`config.mk`:
```
export PLATFORM = asap7
export DESIGN_NAME = regfile_write_arbiter
export DESIGN_NICKNAME = d
export VERILOG_FILES = /design/src/rtl/regfile_write_arbiter_pkg.sv /design/src/rtl/regfile_scoreboard.sv /design/src/rtl/regfile_write_arbiter.sv
export SDC_FILE = /design/constraint.sdc
export NUM_CORES = 1
export LEC_CHECK = 0
export BUFFER_PORTS_ARGS = -buffer_cell BUFx2_ASAP7_75t_R
export CAP_MARGIN = 20
export CORE_MARGIN = 2.5
export CORE_UTILIZATION = 55
export CORNER = WC
export CTS_CLUSTER_SIZE = 16
export DETAILED_ROUTE_END_ITERATION = 8
export GPL_ROUTABILITY_DRIVEN = 0
export PLACE_DENSITY = 0.93
export SLEW_MARGIN = 20
export SYNTH_ARGS = -nofsm -noshare
export SYNTH_HDL_FRONTEND = slang
export SYNTH_SLANG_ARGS = --single-unit
export TNS_END_PERCENT = 5
```
`constraint.sdc`:
```
# times in ps, capacitances in fF
create_clock -name clk -period 550 [get_ports clk]
set_input_delay 110 -clock clk [delete_from_list [all_inputs] [get_ports clk]]
set_output_delay 110 -clock clk [all_outputs]
set_load 5 [all_outputs]
```
`src/rtl/regfile_write_arbiter_pkg.sv`:
```
// regfile_write_arbiter_pkg: register file geometry shared with the register file itself
package regfile_write_arbiter_pkg;
    localparam int REG_ADDR_W = 5;
    localparam int DATA_W = 32;
    localparam int NUM_REGS = 32;
    localparam logic [REG_ADDR_W-1:0] REG_ZERO = 5'd0;
endpackage

```
`src/rtl/regfile_scoreboard.sv`:
```
// regfile_scoreboard: per-register pending bits for in-flight multi-cycle results
module regfile_scoreboard
    import regfile_write_arbiter_pkg::*;
(
    input  logic                  clk,
    input  logic                  reset,
    input  logic                  issue_valid,
    input  logic [REG_ADDR_W-1:0] issue_reg,
    output logic                  issue_ready,
    input  logic                  clr_valid,
    input  logic [REG_ADDR_W-1:0] clr_reg,
    input  logic [REG_ADDR_W-1:0] rs_addr,
    input  logic [REG_ADDR_W-1:0] rt_addr,
    output logic                  rs_pending,
    output logic                  rt_pending
);
    logic [NUM_REGS-1:0] pend;
    logic [NUM_REGS-1:0] pend_nxt;
    logic                set_en;

    assign issue_ready = !pend[issue_reg] || (clr_valid && clr_reg == issue_reg);
    assign set_en      = issue_valid && issue_ready && issue_reg != REG_ZERO;
    assign rs_pending  = pend[rs_addr];
    assign rt_pending  = pend[rt_addr];

    // clear on completing write, then set on issue so a same-register reissue wins
    always_comb begin
        pend_nxt = pend;
        if (clr_valid) pend_nxt[clr_reg] = 1'b0;
        if (set_en) pend_nxt[issue_reg] = 1'b1;
    end

    // pending vector; bit 0 is never set so $zero always reads as free
    always_ff @(posedge clk or posedge reset) begin
        if (reset) pend <= '0;
        else pend <= pend_nxt;
    end
endmodule

```
`src/rtl/regfile_write_arbiter.sv`:
```
// regfile_write_arbiter: shares the register file write port between pipeline (A) and multi-cycle unit (B)
module regfile_write_arbiter
    import regfile_write_arbiter_pkg::*;
#(
    parameter int STARVE_LIMIT = 4,
    parameter int CNT_W = 4
) (
    input  logic                  clk,
    input  logic                  reset,
    input  logic                  a_valid,
    input  logic [REG_ADDR_W-1:0] a_reg,
    input  logic [DATA_W-1:0]     a_data,
    output logic                  a_ready,
    input  logic                  b_valid,
    input  logic [REG_ADDR_W-1:0] b_reg,
    input  logic [DATA_W-1:0]     b_data,
    output logic                  b_ready,
    input  logic                  issue_valid,
    input  logic [REG_ADDR_W-1:0] issue_reg,
    output logic                  issue_ready,
    input  logic [REG_ADDR_W-1:0] rs_addr,
    input  logic [REG_ADDR_W-1:0] rt_addr,
    output logic                  rs_pending,
    output logic                  rt_pending,
    output logic                  rf_we,
    output logic [REG_ADDR_W-1:0] rf_wr,
    output logic [DATA_W-1:0]     rf_wd
);
    localparam logic [CNT_W-1:0] LIMIT = CNT_W'(STARVE_LIMIT);

    logic [CNT_W-1:0] wait_cnt;
    logic             force_b;

    assign force_b = b_valid && wait_cnt == LIMIT;
    assign a_ready = a_valid && !force_b;
    assign b_ready = b_valid && !a_ready;

    // registered write port; unused cycles drop rf_we but keep address/data stable
    always_ff @(posedge clk or posedge reset) begin
        if (reset) begin
            rf_we <= 1'b0;
            rf_wr <= REG_ZERO;
            rf_wd <= '0;
        end else if (a_ready) begin
            rf_we <= a_reg != REG_ZERO;
            rf_wr <= a_reg;
            rf_wd <= a_data;
        end else if (b_ready) begin
            rf_we <= b_reg != REG_ZERO;
            rf_wr <= b_reg;
            rf_wd <= b_data;
        end else begin
            rf_we <= 1'b0;
        end
    end

    // count consecutive cycles B is kept waiting, saturating at the limit
    always_ff @(posedge clk or posedge reset) begin
        if (reset) wait_cnt <= '0;
        else if (!b_valid || b_ready) wait_cnt <= '0;
        else if (wait_cnt != LIMIT) wait_cnt <= wait_cnt + CNT_W'(1);
    end

    regfile_scoreboard u_sb (
        .clk        (clk),
        .reset      (reset),
        .issue_valid(issue_valid),
        .issue_reg  (issue_reg),
        .issue_ready(issue_ready),
        .clr_valid  (b_ready),
        .clr_reg    (b_reg),
        .rs_addr    (rs_addr),
        .rt_addr    (rt_addr),
        .rs_pending (rs_pending),
        .rt_pending (rt_pending)
    );
endmodule

```
-- Word level (Yosys, flattened, before mapping)
Cells that the tools add are included.
- flip-flop bits (word level): 74
- latch bits: 0
- RAM bits: 0
- ROM bits: 0
- output and inout port bits: 43
- logic and storage cells: 57
- memories: 0
- add/sub/neg operators: 1
- $mul: 0
- divide/modulo/power cells: 0
- $lt $le $gt $ge: 6
- eq/ne operators: 3
- shift-type cells: 0
- muxes and demuxes: 20
- bitwise gates (word level): 3
- reduce and logical (&&, ||, !) cells: 19
- operators by type and width (operator ; count):
    $mux W32 ; 4
    $and A32 B32 Y32 ; 1
    $not A32 Y32 ; 1
    $or A32 B32 Y32 ; 1
    $lt A5 B6 Y1 const B ; 4
    $bmux W1 S5 ; 3
    $reduce_bool A5 Y1 ; 3
    $demux W1 S5 ; 2
    $ge A5 B1 Y1 const B ; 2
    $mux W5 ; 2
    $logic_and A1 B1 Y1 ; 8
    $mux W4 ; 2
    $mux W1 ; 7
    $eq A5 B5 Y1 ; 1
    $add A4 B1 Y4 const B ; 1
    $eq A4 B3 Y1 const B ; 1
    $logic_not A1 Y1 ; 4
    $ne A4 B3 Y1 const B ; 1
    $reduce_bool A2 Y1 ; 2
    $logic_or A1 B1 Y1 ; 2

-- Longest topological paths before layout
Gate-level depths: netlist of run 1.
- depth in word-level cells: 11
- gate-level depth with buffers: 11
- gate-level depth less buffers: 7

-- Hierarchy
A second synthesis of run 1 with hierarchy kept.
- cells, all modules: 561
- area, all modules: 71.821 µm²
- by module, submodules not included (module ; instances ; cells an instance ; area an instance (µm²)):
    regfile_scoreboard ; 1 ; 372 ; 42.238
    regfile_write_arbiter ; 1 ; 189 ; 29.583

-- Worst setup path after synthesis of run 1
No wires, ideal clock.
- kind: input -> output
- start: in issue_reg[0]
- end: out issue_ready
- arrival time: 430.7 ps
- required time: 440.0 ps
- slack: 9.3 ps
- stages on the path: 8
- path buffers: 3
- cell sequence: BUFx6f BUFx6f AO21x1 AND3x1 OR4x1 OR5x1 OAI22x1 BUFx6f
- longest elaborated chain between the ends: 4
- elaborated cells between the ends (all ways): 6
- classes of those cells: eq/ne: 1; mux: 2; reduce/logical: 3
- ends and longest elaborated chain (what ; RTL line ; source):
    from (decl) ; regfile_write_arbiter.sv:19 ; input logic [REG_ADDR_W-1:0] issue_reg,
    $bmux W1 S5 ; regfile_scoreboard.sv:21 ; assign issue_ready = !pend[issue_reg] || (clr_valid && clr_reg == issue_reg);
    $mux W1 (implied by the code) ; regfile_scoreboard.sv:21 ;
    $logic_not A1 Y1 ; regfile_scoreboard.sv:21 ;
    $logic_or A1 B1 Y1 * ; regfile_scoreboard.sv:21 ;
    to (decl) ; regfile_write_arbiter.sv:20 ; output logic issue_ready,
Every way passes the cells marked *; elsewhere a longest branch is shown, timed or not. The select of a mux whose other input is x is not followed.

-- Worst setup path in the final report of run 1
Same ends and word-level chain as after synthesis.

==> impl_metrics.py, run 1 <==
metrics = {
    "clocking": {
        "clk_pin_slew_ps": 33,
        "cts_tree": "built",
        "cts_sinks": 74,
        "insertion_delay_ps": 94,
        "hold_buffers": 0,
        "cts_buffers": 9,
        "cts-htree-levels": 3,
        "cts_buffer_depth": 2,
        "clock_tree.root_cell": "BUFx4",
    },
    "drt": {
        "drc_errors": 0,
        "via_per_inst": 7.23,
        "vias": 6016,
        "wl_mm": 1.96,
        "postRouteAntennaNets": 0,
        "dr.pass1.iters": 4,
        "routedWlPerCell_um": 2.36,
        "drt-initial-drc-count": 317,
    },
    "synthesis": {
        "synth_top_area_cell": "DFFASRHQNx1",
        "netlist_instances": 553,
        "ys_ff_latch": 74,
        "ys_types": 24,
        "netlist_area_um2": 70.8,
        "synth_commonest_cells": "INVx1 (91), DFFASRHQNx1 (74), NAND2x1 (68)",
        "ys_seq_area_share_pct": 39.6,
        "synth.area.top_cells": "DFFASRHQNx1 (40%), NAND2x1 (8.4%), AO221x1 (7.8%), OA211x2 (5.9%), INVx1 (5.6%)",
        "avgSynthCellArea_um2": 0.128,
        "async_reset_ff_share_pct": 100,
        "yosysTopAreaCellShare_pct": 39.6,
        "yosys_warnings": 1,
        "synth_most_common_cell": "INVx1",
        "synth-main-ff-cell": "DFFASRHQNx1",
    },
    "placement": {
        "place_inst": 811,
        "port_buffers": 136,
        "hpwl_mm": 1.59,
    },
    "worst_setup_path": {
        "startpoint": "issue_reg[0]",
        "crit_path_end": "issue_ready",
        "cp_max_fo": 17,
        "crit_family": "buffers and inverters",
        "worst_path_largest_cell_delay_ps": 65,
        "cp_cell_sequence": "BUFx2 > BUFx3 > NAND2x1 > OA211x2 > AO32x1 > OR3x1 > OAI22x1 > BUFx3",
        "worstRegToRegCells": 9,
        "cp.arrival_ps": 486,
        "crit_top_cell": "BUFx3",
        "worstReg2RegEnd": "u_sb.pend[15]",
        "path_buf_inv": 3,
        "path_depth": 8,
        "endpoint_kind": "output pin",
        "r2r-start": "u_sb.pend[7]",
        "required_ps": 440,
        "critical_path_class": "in -> out",
        "cp_slowest_cell": "BUFx3",
        "cp-start-kind": "input pin",
        "ff2ff_setup_slack_ps": 26,
    },
    "floorplanning": {
        "rows": 41,
        "core_um2": 125,
        "initial_core_util_pct": 56.6,
        "ios": 137,
        "die_y_um": 16.3,
        "dieArea_um2": 267,
        "die_x_um": 16.3,
    },
    "sta": {
        "slew_violations": 0,
        "fmax_mhz": 1680,
        "finalHoldViolations": 0,
        "setup_ws_ps": -45.5,
        "fin_setup_tns_ps": -129,
        "worst_pin_slew_ps": 202,
        "slew_headroom_pct": 37.0,
        "setup_viol_count_final": 4,
        "hold_ws_ps": 44.9,
        "finClkSkew_ps": 5.89,
        "rsz0062_at_grt": "true",
        "period_share_pct": 108,
        "period_minus_slack_ps": 596,
    },
    "final_layout": {
        "nNetsFinal": 839,
        "fillers": 579,
        "finish.utilization_pct": 69.2,
        "syn_to_final_growth_pct": 22.1,
        "drive_gt1_share_pct": 36.8,
        "diodes": 0,
        "fin_cells": 832,
    },
    "flow_run": {
        "maxCapViolations": 0,
    },
    "grt": {
        "grt_max_degree": 46,
        "grt_pass1_vias": 5729,
        "groute.usage.overall_pct": 8.69,
        "grt_pass1_wl_mm": 2.94,
        "overflow": 0,
    },
    "pwr": {
        "p_leak_nw": 769,
        "powerDensity_mw_per_mm2": 4420,
        "p_total_mw": 0.382,
        "peakVddDrop_uv": 2590,
    },
    "hold_path": {
        "hold_path_class": "in -> reg",
    },
    "outcome": {
        "violations": "setup timing",
        "outcome": "complete, but fails checks",
    },
}
routing by layer:
layer,routed length (um),GRT usage (%)
M6,0,0
M7,0,0
M3,935,17.9
M2,473,14.3
M4,450,7.38
M5,101,3.17
stage by stage:
| stage | setup WS (ps) | area [um^2] |
|---|---|---|
| final | -45.5 | 86.4 |
| after floorplan | 9.26 | 74.0 |
| after CTS | -40.6 | 86.4 |
| after detailed placement | -42.8 | 83.8 |
| after global routing | -55.4 | 86.4 |
| after global placement | -38.5 | 83.8 |
power by group:
group	switching (mW)	internal (mW)	total (mW)	leakage (nW)
clock network	0.0434	0.0429	0.0863	31.1
registers	0.0171	0.133	0.150	174
logic	0.0767	0.0683	0.146	563
layout make-up:
cell class	instances	area (um^2)	area share (%)
Sequential cell	74	28.1	32.5
Multi-Input combinational cell	328	33.8	39.1
Inverter	91	4.01	4.64
Clock buffer	13	1.57	1.82
Tie cell	74	3.24	3.75
Clock inverter	3	0.233	0.270
Tap cell	82	2.39	2.77
Timing Repair Buffer	167	13.1	15.2
cell families (layout without fill, tap and decap cells):
kind of cell	count (synthesis)	in the layout	synth area share, %
other	1	74	0.0618
DFF	74	74	39.6
AOI/OAI and AO/OA	132	132	22.6
xor gates and xnor gates	7	7	1.59
buffers and inverters	150	274	12.5
and+or+nand+nor	189	189	23.6
worst min-delay path by stage:
| stage | cells after the start | from | to | slack [ps] |
|---|---|---|---|---|
| finish | 2 | a_valid | wait_cnt[1] | 45 |
| global route | 2 | a_valid | wait_cnt[1] | 42 |
| detailed placement | 2 | rf_wr[3] | rf_wr[3] | 111 |
| global placement | 2 | u_sb.pend[5] | u_sb.pend[5] | 110 |
| CTS | 2 | a_valid | wait_cnt[1] | 45 |
| floorplan | 2 | wait_cnt[2] | wait_cnt[2] | 107 |
flip-flops by register name, indices dropped and copies added, names as in the netlist:
| signal | count |
|---|---|
| rf_we | 1 |
| rf_wd | 32 |
| rf_wr | 5 |
| wait_cnt | 4 |
| u_sb.pend | 32 |
placed cells by master, fill, tap and decap left out, types with 18 or more instances in the layout:
| master | n |
|---|---|
| BUFx2 | 151 |
| INVx1 | 90 |
| DFFASRHQNx1 | 74 |
| TIEHIx1 | 74 |
| NAND2x1 | 68 |
| AND2x2 | 43 |
| AO221x1 | 38 |
| OA211x2 | 36 |
| AND3x1 | 35 |
| AO32x1 | 33 |
| OR3x1 | 18 |
timing repair:
action | 4_1_cts | 5_1_grt
endpoints found under the setup margin | 4 | 4
pin swaps | 5 | 2
resized for setup | 13 | 0
hold endpoints to repair | 0 | 0
setup buffers | 5 | 0
No activity file was read; power rests on OpenSTA's default activity.
==> inputs of run 2 (changes only) <==
--- a/config.mk
+++ b/config.mk
@@ -5,15 +5,15 @@
 export SDC_FILE = /design/constraint.sdc
 export NUM_CORES = 1
 export LEC_CHECK = 0
-export BUFFER_PORTS_ARGS = -buffer_cell BUFx2_ASAP7_75t_R
 export CAP_MARGIN = 20
 export CORE_MARGIN = 2.5
-export CORE_UTILIZATION = 55
+export CORE_UTILIZATION = 64
 export CORNER = WC
 export CTS_CLUSTER_SIZE = 16
 export DETAILED_ROUTE_END_ITERATION = 8
+export DONT_BUFFER_PORTS = 1
 export GPL_ROUTABILITY_DRIVEN = 0
-export PLACE_DENSITY = 0.93
+export PLACE_DENSITY = 0.92
 export SLEW_MARGIN = 20
 export SYNTH_ARGS = -nofsm -noshare
 export SYNTH_HDL_FRONTEND = slang
==> run 2 against run 1 <==
The flow still finishes with violations (setup timing). Critical path depth decreased by 1. Design area decreased by 14%. Fmax increased by 0.73%. First-iteration DRC count increased by 3.5%. Global-route usage decreased by 0.24 points. Die area decreased by 9.9%. Clock power decreased by 27%. Core utilization increased by 0.067 points. Clock skew increased by 3.5 ps. Routed wire length decreased by 10%. Worst hold slack got worse by 28 ps. Largest cell class unchanged.
==> impl_metrics.py, run 2 (synthesis gave the netlist of run 1 again) <==
metrics = {
    "outcome": {
        "violations": "setup timing",
        "outcome": "complete, but fails checks",
    },
    "drt": {
        "routedWlPerCell_um": 2.61,
        "dr.pass1.iters": 4,
        "vias": 5439,
        "routed-wl-m4_um": 434,
        "wl_m2_um": 423,
        "postRouteAntennaNets": 0,
        "drt-initial-drc-count": 328,
        "m3_length_um": 774,
        "drc_errors": 0,
        "via_per_inst": 8.06,
        "wl_mm": 1.76,
    },
    "placement": {
        "place_inst": 652,
        "port_buffers": 0,
        "hpwl_mm": 1.40,
        "place_ws_ps": 4.63,
        "place_area_um2": 72.1,
    },
    "grt": {
        "overflow": 0,
        "grt_pass1_wl_mm": 2.61,
        "grt_pass1_vias": 4936,
        "grt_max_degree": 53,
        "groute.usage.overall_pct": 8.45,
    },
    "pwr": {
        "pwr-share-seq_pct": 44.6,
        "peakVddDrop_uv": 2060,
        "internal_power_mw": 0.211,
        "switching_share_pct": 36.2,
        "p_sw_mw": 0.120,
        "p_total_mw": 0.331,
        "powerDensity_mw_per_mm2": 4450,
        "combPwrFrac_pct": 36.5,
        "p_clk_share_pct": 18.9,
        "p_leak_nw": 598,
    },
    "clocking": {
        "cts_buffer_depth": 2,
        "cts_sinks": 74,
        "cts_buffers": 9,
        "cts-htree-levels": 3,
        "insertion_delay_ps": 97,
        "cts_tree": "built",
        "clk_pin_slew_ps": 52,
        "clock_tree.root_cell": "BUFx2",
    },
    "worst_setup_path": {
        "required_ps": 440,
        "worst_path_largest_cell_delay_ps": 100,
        "path_depth": 7,
        "cp_max_fo": 2,
        "endpoint_kind": "output pin",
        "startpoint": "u_sb.pend[13]",
        "crit_family": "compound AO/OA/AOI/OAI gates",
        "cp.arrival_ps": 481,
        "cp_slowest_cell": "DFFASRHQNx1",
        "cp-start-kind": "register",
        "path_buf_inv": 1,
        "critical_path_class": "reg -> out",
        "worstRegToRegCells": 8,
        "cp_cell_sequence": "NAND2x1 > OA211x2 > AO32x1 > AO221x1 > OR3x1 > OAI22x1 > BUFx3",
        "r2r-start": "u_sb.pend[13]",
    },
    "final_layout": {
        "multi_input_area_um2": 33.8,
        "final_common_cell": "INVx1",
        "fin_cells": 675,
        "diodes": 0,
        "fillers": 487,
        "final_cell_mix": "INVx1 (89), DFFASRHQNx1 (74), TIEHIx1 (74)",
        "drive_gt1_share_pct": 21.0,
        "nNetsFinal": 692,
        "layout.area.seq_um2": 28.1,
        "syn_to_final_growth_pct": 5.15,
        "largestRegisters": "rf_wd: 32 flops, u_sb.pend: 32 flops, rf_wr: 5 flops",
        "stdcell_area_um2": 74.4,
    },
    "sta": {
        "slew_violations": 0,
        "finalHoldViolations": 0,
        "period_share_pct": 107,
        "rsz0062_at_grt": "true",
        "fmax_mhz": 1690,
        "fin_setup_tns_ps": -88.7,
        "worst_pin_slew_ps": 162,
        "period_minus_slack_ps": 591,
        "slew_headroom_pct": 49.4,
        "setup_viol_count_final": 3,
        "setup_ws_ps": -41.2,
        "finClkSkew_ps": 9.38,
    },
    "floorplanning": {
        "ios": 137,
        "dieArea_um2": 241,
        "initial_core_util_pct": 65.8,
        "rows": 38,
        "die_x_um": 15.5,
        "die_y_um": 15.5,
        "core_um2": 107,
    },
    "hold_path": {
        "hold_path_depth": 1,
        "hold_path_class": "in -> reg",
        "min_from": "b_data[4]",
    },
    "flow_run": {
        "maxCapViolations": 0,
    },
}
run 2: changes by cell type in the layout (fill, tap and decap cells not counted), moves of 2 or more:
cell,previous run,this run
BUFx6f,6,1
BUFx10,3,1
BUFx4,9,0
INVx3,3,1
BUFx3,8,2
BUFx2,151,24
run 2: worst register-to-register path, stage delays in order (launching register included):
cell and delay (ps):
DFFASRHQNx1 100, NAND2x1 18, OA211x2 53, AO32x1 46
AO221x1 48, OR3x1 47, OAI22x1 27, BUFx2 85
AO32x1 62
run 2: path summary, 6_finish.rpt:
check                           endpoint  slack, ps
max reg2reg                u_sb.pend[22]         36
min                             rf_wd[4]         16
max in group asynchronous       rf_wd[8]        333
min in group asynchronous      rf_wd[18]         22
max                          issue_ready        -41
min reg2reg                 u_sb.pend[7]        106
run 2: metrics by stage:
step	hold WS, ps	utilization, %
after global routing	5.48	69.2
after global placement	108	67.1
after detailed placement	109	67.1
final	16.5	69.2
after CTS	0.0463	68.4
after floorplan	107	-
run 2: repair_timing:
action,in CTS,in global routing
endpoints found under the setup margin,3,5
pin swaps,4,0
hold buffers,1,3
resized for setup,1,2
gates cloned,0,0
endpoints found under the hold margin,2,19
setup buffers,3,2
run 2: layer usage:
metal,vias to the layer above,track usage (%)
M7,-,0
M5,2,3.85
M4,93,8.09
M3,660,15.6
M6,0,0
M1,1908,-
M2,2776,14.5
run 2: area by class of cell:
class | count | share of cell area, %
well taps | 76 | 2.98
multi-input cells | 328 | 45.5
repair buffers | 20 | 2.63
clock buffers | 12 | 1.49
tie cells | 74 | 4.35
flip-flops and latches | 74 | 37.7
inverters | 91 | 5.41
run 2: power groups by stage:
stage	Clock (mW)	Sequential [mW]	Combinational [mW]
global route	0.0666	0.149	0.126
global placement	0	0.151	0.112
detailed placement	0	0.152	0.114
floorplan	0	0.151	0.125
finish	0.0627	0.148	0.121
CTS	0.0625	0.148	0.117
